==> src/rtl/l2r_controller.sv <==
// l2r_controller
// Control FSM for a left-to-right square-and-multiply exponentiation datapath.
// It drives the load, shift, select and counter strobes of the datapath and
// offers a start/busy/done handshake. The exponent is walked MSB first for
// exactly k iterations. Every output is a pure decode of the registered state.

module l2r_controller #(
   parameter int k = 16
) (
   input  logic       clk,
   input  logic       rst,
   input  logic       start,
   input  logic       abort,
   input  logic       equals,
   input  logic       regBk,
   output logic       LoadA,
   output logic       LoadB,
   output logic       ShiftB,
   output logic       LoadC,
   output logic [1:0] S_C,
   output logic       LoadCoun,
   output logic       S_Coun,
   output logic       busy,
   output logic       done,
   output logic [2:0] state_dbg
);

   // The datapath owns the iteration counter; k only has to be sane here.
   if (k < 1) begin : g_bad_k
      $error("l2r_controller: k must be at least 1");
   end

   typedef enum logic [2:0] {
      S_IDLE  = 3'd0,
      S_LOAD  = 3'd1,
      S_DEC   = 3'd2,
      S_CHECK = 3'd3,
      S_SQR   = 3'd4,
      S_MUL   = 3'd5,
      S_SHIFT = 3'd6,
      S_DONE  = 3'd7
   } state_t;

   // Result mux codes; 2'b11 is illegal and never produced.
   localparam logic [1:0] SC_ONE = 2'b00;
   localparam logic [1:0] SC_SQR = 2'b01;
   localparam logic [1:0] SC_MUL = 2'b10;

   // Counter source codes.
   localparam logic CNT_INIT = 1'b0;   // counter <= k+1
   localparam logic CNT_DEC  = 1'b1;   // counter <= counter - 1

   state_t r_state;
   state_t w_next;

   // State register with synchronous active-low reset.
   // NOTE: sequential state uses non-blocking assignments so every flop
   // samples the pre-edge values; the reset is tested inside the clocked block
   // because it is synchronous.
   always_ff @(posedge clk) begin
      if (!rst) begin
         r_state <= S_IDLE;
      end else begin
         r_state <= w_next;
      end
   end

   // Next-state logic: the sequence walk, with abort forcing IDLE last.
   // NOTE: w_next gets a default before the case so no path leaves it
   // unassigned, which would otherwise infer a latch.
   always_comb begin
      w_next = S_IDLE;
      case (r_state)
         S_IDLE:  w_next = start ? S_LOAD : S_IDLE;
         S_LOAD:  w_next = S_DEC;
         S_DEC:   w_next = S_CHECK;
         S_CHECK: w_next = equals ? S_DONE : S_SQR;
         S_SQR:   w_next = regBk ? S_MUL : S_SHIFT;
         S_MUL:   w_next = S_SHIFT;
         S_SHIFT: w_next = S_CHECK;
         S_DONE:  w_next = S_IDLE;
         default: w_next = S_IDLE;
      endcase
      // Abort wins over start and over every in-flight step.
      if (abort) begin
         w_next = S_IDLE;
      end
   end

   // Moore output decode: strobes depend on the registered state only.
   always_comb begin
      LoadA    = 1'b0;
      LoadB    = 1'b0;
      ShiftB   = 1'b0;
      LoadC    = 1'b0;
      S_C      = SC_ONE;
      LoadCoun = 1'b0;
      S_Coun   = CNT_INIT;
      busy     = 1'b0;
      done     = 1'b0;
      case (r_state)
         S_IDLE: begin
            busy = 1'b0;
         end
         S_LOAD: begin
            // Capture operands, seed C with 1 and the counter with k+1.
            LoadA    = 1'b1;
            LoadB    = 1'b1;
            LoadC    = 1'b1;
            S_C      = SC_ONE;
            LoadCoun = 1'b1;
            S_Coun   = CNT_INIT;
            busy     = 1'b1;
         end
         S_DEC: begin
            // Bring the counter from k+1 down to k iterations remaining.
            LoadCoun = 1'b1;
            S_Coun   = CNT_DEC;
            busy     = 1'b1;
         end
         S_CHECK: begin
            busy = 1'b1;
         end
         S_SQR: begin
            LoadC = 1'b1;
            S_C   = SC_SQR;
            busy  = 1'b1;
         end
         S_MUL: begin
            LoadC = 1'b1;
            S_C   = SC_MUL;
            busy  = 1'b1;
         end
         S_SHIFT: begin
            // Expose the next exponent bit and count one iteration off.
            ShiftB   = 1'b1;
            LoadCoun = 1'b1;
            S_Coun   = CNT_DEC;
            busy     = 1'b1;
         end
         S_DONE: begin
            done = 1'b1;
            busy = 1'b1;
         end
         default: begin
            busy = 1'b0;
         end
      endcase
   end

   assign state_dbg = r_state;

endmodule

==> config.mk <==
export PLATFORM = asap7
export DESIGN_NAME = l2r_controller
export DESIGN_NICKNAME = d
export VERILOG_FILES = /design/src/rtl/l2r_controller.sv
export SDC_FILE = /design/constraint.sdc
export NUM_CORES = 1
export LEC_CHECK = 0
export BUFFER_PORTS_ARGS = -buffer_cell BUFx2_ASAP7_75t_R
export CORE_AREA = 1.5 1.5 5.6 5.8
export CORNER = BC
export DETAILED_ROUTE_END_ITERATION = 7
export DIE_AREA = 0 0 7.1 7.3
export PLACE_DENSITY_LB_ADDON = 0.08
export SETUP_SLACK_MARGIN = 30.0
export SLEW_MARGIN = 0
export SYNTH_ARGS = -nofsm -noshare
export SYNTH_HDL_FRONTEND = slang
export SYNTH_SLANG_ARGS = --single-unit
==> constraint.sdc <==
# times in ps, capacitances in fF
create_clock -name clk -period 280 [get_ports clk]
set_input_delay 14 -clock clk [delete_from_list [all_inputs] [get_ports clk]]
set_output_delay 14 -clock clk [all_outputs]
set_load 1 [all_outputs]
==> results of run 1 <==
==> metal layers <==
| layer | wire, um | track usage [%] | up-vias |
|---|---|---|---|
| M1 | - | - | 150 |
| M2 | 37 | 4.676 | 168 |
| M3 | 49 | 4.729 | 29 |
| M4 | 11 | 1.946 | 12 |
| M5 | 7 | 1.187 | 0 |
| M6 | 0 | 0 | 0 |
| M7 | 0 | 0 | - |
==> kinds of logic (layout without fill, tap and decap cells) <==
group / count (synthesis) / count (layout) / synth area share, %
buf+inv: 12 / 30 / 23.02
simple gates: 13 / 13 / 32.83
flops: 3 / 3 / 22.64
compound gates: 7 / 7 / 21.51
==> worst max-delay path, delay by kind of cell (launching register included) <==
family / cells / cell delay (ps)
DFF: 1 / 58
and+or+nand+nor: 2 / 41
buffers and inverters: 2 / 30
==> cell type report <==
| class | count | share of cell area, % |
|---|---|---|
| clock buffer | 4 | 4.975 |
| tap | 30 | 14.93 |
| multi-input combinational | 20 | 35.82 |
| timing repair buffer | 18 | 22.39 |
| sequential | 3 | 14.93 |
| inverter | 8 | 6.965 |
==> power by group <==
part           total [mW]  internal, mW  switching, mW  leakage, nW
Sequential         0.0182        0.0169        0.00130        0.492
Combinational      0.0103       0.00631        0.00395         2.80
Clock              0.0273        0.0186        0.00871        0.174
Total              0.0558        0.0419         0.0140         3.46
==> stage by stage <==
step | util (%) | hold WS [ps] | std cells | setup WS, ps
final | 35.73 | 5.613 | 83 | 109.5
after CTS | 35.73 | 4.499 | 83 | 108.9
after detailed placement | 33.96 | 31.40 | 79 | 133.0
after global routing | 35.73 | 4.621 | 83 | 102.9
after global placement | 33.96 | 31.51 | 79 | 135.3
after floorplan | - | 18.50 | 35 | 152.9
==> worst paths after layout <==
kind                                   start            to  slack [ps]  cells past startpoint
worst max-delay path            state_dbg[0]      LoadCoun         109                      4
worst min-delay path                   abort  state_dbg[1]           6                      3
worst max register to register  state_dbg[1]  state_dbg[1]         136                      3
worst min register to register  state_dbg[2]  state_dbg[0]          62                      1
==> synthesized netlist by cell type, drive strengths merged <==
master / count
INV: 8
AND2: 3
AO32: 1
OR3: 1
OR2: 1
BUF: 4
AO21: 1
OR4: 1
OA211: 1
AO22: 1
DFFHQN: 3
AOI211: 1
AND3: 7
OA21: 2
==> flow_summary_export.csv, run 1 <==
group,metric,value,unit
run_status,outcome,"finished clean",
floorplanning,start_util,23.56,%
clock_network,clockBufferDepth,2,
setup_path,crit_path_end_kind,"output pin",
job,maxCapViolCount,0,
clock_network,cts_tree,"built",
final_layout,syn2layout_area_growth,51.69,%
placement,gp_congestion,0.4781,
final_layout,fin_area,5.861,um2
grt,grt_usage,2.545,%
clock_network,cts_buffers,3,
setup_path,crit_path_max_incr_delay,58,ps
clock_network,cts_sinks,3,
setup_path,critPathMaxFanout,10,
pwr,ir_worst_vdd,3469,uV
yosys,syn_avg_cell_area,0.1104,um2
placement,hpwl,87,um
sta,min_period,170.5,ps
drt,wl,105,um
yosys,synth_seq_cells,3,
final_layout,antenna_cells,0,
floorplanning,num_rows,15,
grt,overflow,0,
yosys,yosys_warnings,1,
yosys,synth_cell_type_count,18,
floorplanning,io_pins,19,
sta,finalSetupTns,0,ps
yosys,syn_nets,41,
setup_path,crit_chain,"INVx2 > AND3x4 > OR2x2 > BUFx2",
drt,vias,359,
drt,via_per_inst,4.325,
clock_network,cts_htree_levels,1,
sta,hold_viol_final,0,
pwr,leakage,3.464,nW
drt,drt-initial-drc-count,17,
final_layout,nFillCells,109,
final_layout,largest_reg_flops,3,
worst_hold_path,hp-class,"primary input to flop",
pwr,power,55.82,uW
final_layout,drive_gt1_share,64.15,%
sta,rsz0062_at_grt,"no",
floorplanning,die-area,51.83,um2
floorplanning,core_area,16.40,um2
drt,drc,0,
sta,finalMaxSlewViolations,0,
grt,grt_pass1_vias,373,
drt,wl_per_cell,1.265,um
floorplanning,die_w,7.100,um
sta,slew_headroom,81.20,%
pwr,p_per_area,9523,nW/um2
drt,dr.pass1.iters,2,
floorplanning,fp.dieH,7.300,um
yosys,synth.area.top_cells,"DFFHQNx1 23%, AND3x1 14%, BUFx6f 7.5%, AND2x2 6.8%, INVx2 6.0%",
final_layout,regArea,0.8748,um2
grt,grt_pass1_wl,164,um
final_layout,multiInputGateArea,2.100,um2
drt,ant_nets,0,
yosys,seq_area_frac_synth,22.64,%
grt,grt_max_degree,11,
final_layout,layout_commonest_cell,"BUFx2",
clock_network,clock_latency,25,ps
yosys,synth_top_area_share,22.64,%
placement,post_dp_cell_area,5.570,um2
sta,setup_violations,0,
yosys,yosysTopAreaCell,"DFFHQNx1",
setup_path,cp_slowest_cell,"DFFHQNx1",
yosys,synthCells,35,
clock_network,holdBufCountCts,0,
yosys,synthesis.area,3.864,um2
clock_network,cts_root_buffer,"BUFx2",
sta,fin_worst_skew,0.6540,ps
clock_network,cts_setup_buffers,0,
clock_network,postCtsResizedCells,0,
sta,worst_pin_slew,60.16,ps
setup_path,critPathKind,"flop to output pin",
sta,post-route-period-util,60.90,%
final_layout,most-common-layout-cells,"22 x BUFx2, 6 x AND3x1, 4 x INVx2, 4 x INVx1",
setup_path,worstSetupStartpointType,"flop",
placement,io_buffers,18,
setup_path,worstPathArrival,157,ps
setup_path,required,266,ps
sta,fmaxAchievable,5865,MHz
final_layout,nets,60,
clock_network,clk_pin_slew,7,ps
Note: power is estimated with default switching activity, not from simulation.
==> run 2: changes to the inputs <==
clock period = 150 ps   (was 280 ps; I/O delays follow)
==> run 2 against run 1 <==
  * Setup slack worse by 110 ps
  * Worst hold slack worse by 3.5 ps
  * Flip-flop and latch count unchanged
  * Routed wire length up 6.7%
  * Highest routed layer unchanged
  * Clock power up 83%
  * Global-route usage up 0.30 points
==> flow_summary_export.csv, run 2 (synthesized netlist as in run 1, its figures left out) <==
group,metric,value,unit
run_status,outcome,"finished clean",
floorplanning,die_w,7.100,um
clock_network,clock_latency,25,ps
sta,post-route-period-util,98.01,%
sta,slew_headroom,90.18,%
final_layout,nets,69,
clock_network,cts_htree_levels,1,
sta,finalMaxSlewViolations,0,
sta,min_period,147.0,ps
pwr,p_per_area,15490,nW/um2
sta,worst_pin_slew,31.42,ps
floorplanning,num_rows,15,
floorplanning,start_util,23.56,%
clock_network,clk_pin_slew,7,ps
sta,fmaxAchievable,6802,MHz
final_layout,fin_area,7.057,um2
drt,vias,406,
drt,ant_nets,0,
drt,drc,0,
setup_path,worstPathArrival,140,ps
setup_path,critPathMaxFanout,5,
clock_network,cts_buffers,3,
sta,hold_viol_final,0,
floorplanning,core_area,16.40,um2
clock_network,holdBufCountCts,0,
floorplanning,fp.dieH,7.300,um
final_layout,finalCoreUtilization,43.02,%
grt,grt_pass1_vias,405,
sta,setup_violations,0,
sta,fin_worst_skew,0.7919,ps
final_layout,nFillCells,104,
final_layout,drive_gt1_share,72.58,%
sta,finalSetupTns,0,ps
placement,hpwl,93,um
grt,grt_usage,2.842,%
clock_network,cts_root_buffer,"BUFx2",
pwr,ir_worst_vdd,5368,uV
sta,fin_hold_ws,2.158,ps
placement,io_buffers,18,
job,maxCapViolCount,0,
setup_path,required,143,ps
worst_hold_path,hp-class,"primary input to flop",
setup_path,timing.rr.end,"state_dbg[1]",
drt,wl,112,um
floorplanning,die-area,51.83,um2
final_layout,antenna_cells,0,
setup_path,crit_end,"LoadCoun",
setup_path,critPathKind,"flop to output pin",
placement,pre_cts_ws,20.38,ps
final_layout,syn2layout_area_growth,82.63,%
setup_path,r2r-start,"state_dbg[1]",
setup_path,crit_path_end_kind,"output pin",
drt,drt-initial-drc-count,0,
grt,grt_pass1_wl,181,um
setup_path,setup.worst_path.start,"state_dbg[1]",
drt,dr.pass1.iters,1,
sta,setup_slack,2.980,ps
placement,post_dp_cell_area,5.832,um2
sta,rsz0062_at_grt,"yes",
final_layout,most-common-layout-cells,"17 x BUFx2, 9 x BUFx3, 6 x AND3x1",
pwr,leakage,5.464,nW
clock_network,clockBufferDepth,2,
clock_network,cts_tree,"built",
pwr,power,109.3,uW
floorplanning,io_pins,19,
setup_path,worstSetupStartpointType,"flop",
drt,wl_per_cell,1.217,um
setup_path,r2r_cells,4,
placement,gp_congestion,0.4869,
final_layout,layout_commonest_cell,"BUFx2",
final_layout,largest_reg_flops,3,
grt,overflow,0,
clock_network,cts_sinks,3,
drt,via_per_inst,4.413,
placement,dp.cells,82,
final_layout,final_cell_count_no_fill,92,
grt,grt_max_degree,7,
setup_path,r2r_setup_slack,19,ps
## run 2: final cells by class
class                   instances  area (um2)  share of cell area [%]
clock buffers                   4      0.2916                   4.132
inverters                       8      0.4228                   5.992
multi-input cells              20       2.100                   29.75
flip-flops and latches          3      0.9040                   12.81
well taps                      30      0.8748                   12.40
repair buffers                 27       2.464                   34.92
## run 2: layer usage
metal	GRT usage, %	vias to the layer above	wire [um]	part of all wire [%]
M7	0	-	0	0
M6	0	0	0	0
M5	1.781	0	9	8.0
M4	1.460	14	10	8.9
M3	5.675	29	53	47
M2	5.024	195	38	34
M1	-	168	-	-
## run 2: how the worst min path moves through the flow
stage,from,to,slack (ps),cells past startpoint
after floorplan,abort,state_dbg[1],13,2
after global placement,abort,state_dbg[1],26,3
after detailed placement,abort,state_dbg[1],27,3
after CTS,abort,state_dbg[1],2,3
after global routing,abort,state_dbg[1],1,3
final,abort,state_dbg[1],2,3
## run 2: what timing repair did
item,4_1_cts,5_1_grt
setup endpoints to repair,13,13
pin swaps,2,0
setup buffers,5,1
resized for setup,11,2
## run 2: critical path, stage by stage, from the launching register on
cell and delay, ps:
DFFHQNx2 49, BUFx6f 18, AND3x4 18, OR2x2 16, BUFx3 12
## run 2: report_power, final
group	internal (mW)	switching, mW	leakage, nW	total, mW
Sequential	0.0317	0.00125	0.583	0.0329
Combinational	0.0167	0.00969	4.71	0.0264
Clock	0.0348	0.0152	0.174	0.0500
Total	0.0832	0.0262	5.46	0.109
==> run 3: changes to the inputs <==
clock period = 130 ps   (was 150 ps; I/O delays follow)
==> run 3 against run 2 <==
  * The run now ends with setup timing unresolved
  * Clock power rose by 19%
  * Sequential share of layout area decreased by 2.0 points
  * Largest cell class unchanged
  * Worst hold slack improved by 3.6 ps
  * Via count is 6.4% higher
==> flow_summary_export.csv, run 3 (synthesized netlist as in run 1, its figures left out) <==
group,metric,value,unit
clock_network,cts_sinks,3,
sta,finalMaxSlewViolations,0,
drt,drt-initial-drc-count,4,
setup_path,cp_num_buf_inv,2,
pwr,leakage,6.826,nW
clock_network,cts_tree,"built",
clock_network,cts_root_buffer,"BUFx2",
sta,setup_violations,8,
drt,m3WireLength,55,um
setup_path,r2r_setup_slack,4,ps
sta,finalSetupTns,-44.48,ps
drt,wl_per_cell,1.214,um
final_layout,most-common-layout-cells,"15 x BUFx3, 11 x BUFx2, 11 x BUFx6f",
sta,slew_headroom,90.78,%
run_status,violations,"setup timing",
drt,wl_m4,12,um
setup_path,critPathMaxFanout,5,
sta,worst_pin_slew,29.49,ps
placement,hpwl,94.70,um
grt,grt_max_degree,8,
sta,post-route-period-util,107.6,%
grt,grt_pass1_vias,435,
setup_path,crit_path_max_incr_delay,44,ps
setup_path,cpMostUsedCell,"BUFx3",
setup_path,cp_slowest_cell,"DFFHQNx1",
pwr,clock_power_share,42.9,%
pwr,ir_worst_vdd,4732,uV
sta,setup_slack,-9.846,ps
sta,fin_hold_ws,5.718,ps
floorplanning,die-area,51.83,um2
floorplanning,fp.dieH,7.300,um
drt,wl_m2,42,um
sta,min_period,139.8,ps
placement,io_buffers,18,
pwr,p_sw,34.30,uW
final_layout,largest_reg_flops,3,
placement,pre_cts_ws,9.000,ps
sta,hold_viol_final,0,
clock_network,cts_buffers,3,
setup_path,critPathKind,"flop to output pin",
pwr,swShare,24.77,%
grt,overflow,0,
drt,wl,119,um
floorplanning,num_rows,15,
clock_network,clockBufferDepth,2,
setup_path,path_delay_family,"flip-flops",
pwr,combPwrFrac,30.1,%
setup_path,crit_path_end_kind,"output pin",
setup_path,worstSetupStartpointType,"flop",
drt,dr.pass1.iters,2,
run_status,outcome,"finished, violations left",
pwr,p_per_area,17050,nW/um2
final_layout,finalCoreUtilization,49.51,%
final_layout,layout_commonest_cell,"BUFx3",
grt,grt_usage,2.887,%
drt,drc,0,
setup_path,worstPathArrival,133,ps
pwr,p_int,104.1,uW
drt,ant_nets,0,
job,maxCapViolCount,0,
clock_network,clk_pin_slew,8,ps
sta,rsz0062_at_grt,"yes",
sta,fin_worst_skew,1.073,ps
setup_path,required,124,ps
final_layout,antenna_cells,0,
final_layout,drive_gt1_share,73.53,%
floorplanning,io_pins,19,
final_layout,nets,75,
drt,via_per_inst,4.408,
pwr,seqPwrFrac,27.0,%
floorplanning,die_w,7.100,um
setup_path,crit_chain,"BUFx3 > AND2x4 > OR2x2 > BUFx3",
clock_network,clock_latency,25,ps
drt,vias,432,
grt,grt_pass1_wl,185,um
floorplanning,start_util,23.56,%
worst_hold_path,hp-class,"primary input to flop",
final_layout,syn2layout_area_growth,110.2,%
placement,gp_congestion,0.4815,
floorplanning,core_area,16.40,um2
drt,routed.top_layer,"M5",
sta,fmaxAchievable,7151,MHz
clock_network,cts_htree_levels,1,
## run 3: area by class of cell
class / instances / area, um2
tap: 30 / 0.8748
timing repair buffer: 33 / 3.426
sequential: 3 / 0.8748
fill: 95 / 8.281
clock buffer: 4 / 0.2916
multi-input combinational: 20 / 2.172
inverter: 8 / 0.4811
## run 3: metrics by stage
| stage | instances | area [um2] | power (mW) |
|---|---|---|---|
| 2_1_floorplan | 35 | 3.922 | 0.05480 |
| 3_3_place_gp | 84 | 6.094 | 0.06539 |
| 3_5_place_dp | 84 | 6.094 | 0.06561 |
| 4_1_cts | 95 | 7.567 | 0.1327 |
| 5_1_grt | 98 | 8.121 | 0.1418 |
| 6_report | 98 | 8.121 | 0.1385 |
## run 3: power by group through the flow
stage | clock network (mW) | logic [mW] | registers, mW
after floorplan | 0 | 0.0172 | 0.0376
after global routing | 0.0614 | 0.0429 | 0.0375
final | 0.0594 | 0.0417 | 0.0374
after detailed placement | 0 | 0.0274 | 0.0382
after global placement | 0 | 0.0272 | 0.0382
after CTS | 0.0592 | 0.0360 | 0.0375
## run 3: worst reg2reg max path, stage delays in order (launching register included)
cell and delay (ps):
DFFHQNx1 40, BUFx3 17, OA211x2 26, OR4x1 28, INVx2 6
## run 3: repair_timing
| item | CTS | global route |
|---|---|---|
| pin swaps | 9 | 4 |
| setup endpoints to repair | 16 | 16 |
| setup buffers | 6 | 3 |
| hold buffers | 1 | 0 |
| endpoints found under the hold margin | 1 | 0 |
| gates resized for setup | 23 | 5 |
## run 3: worst paths after layout
kind,start,endpoint,depth (start not counted)
max,state_dbg[0],LoadCoun,4
min,rst,state_dbg[1],4
min reg2reg,state_dbg[2],state_dbg[0],2
max reg2reg,state_dbg[1],state_dbg[1],4
## run 3: metal layers
| layer | vias up | GRT usage [%] |
|---|---|---|
| M1 | 180 | - |
| M2 | 208 | 4.972 |
| M3 | 32 | 5.549 |
| M4 | 12 | 1.703 |
| M5 | 0 | 2.036 |
| M6 | 0 | 0 |
| M7 | - | 0 |
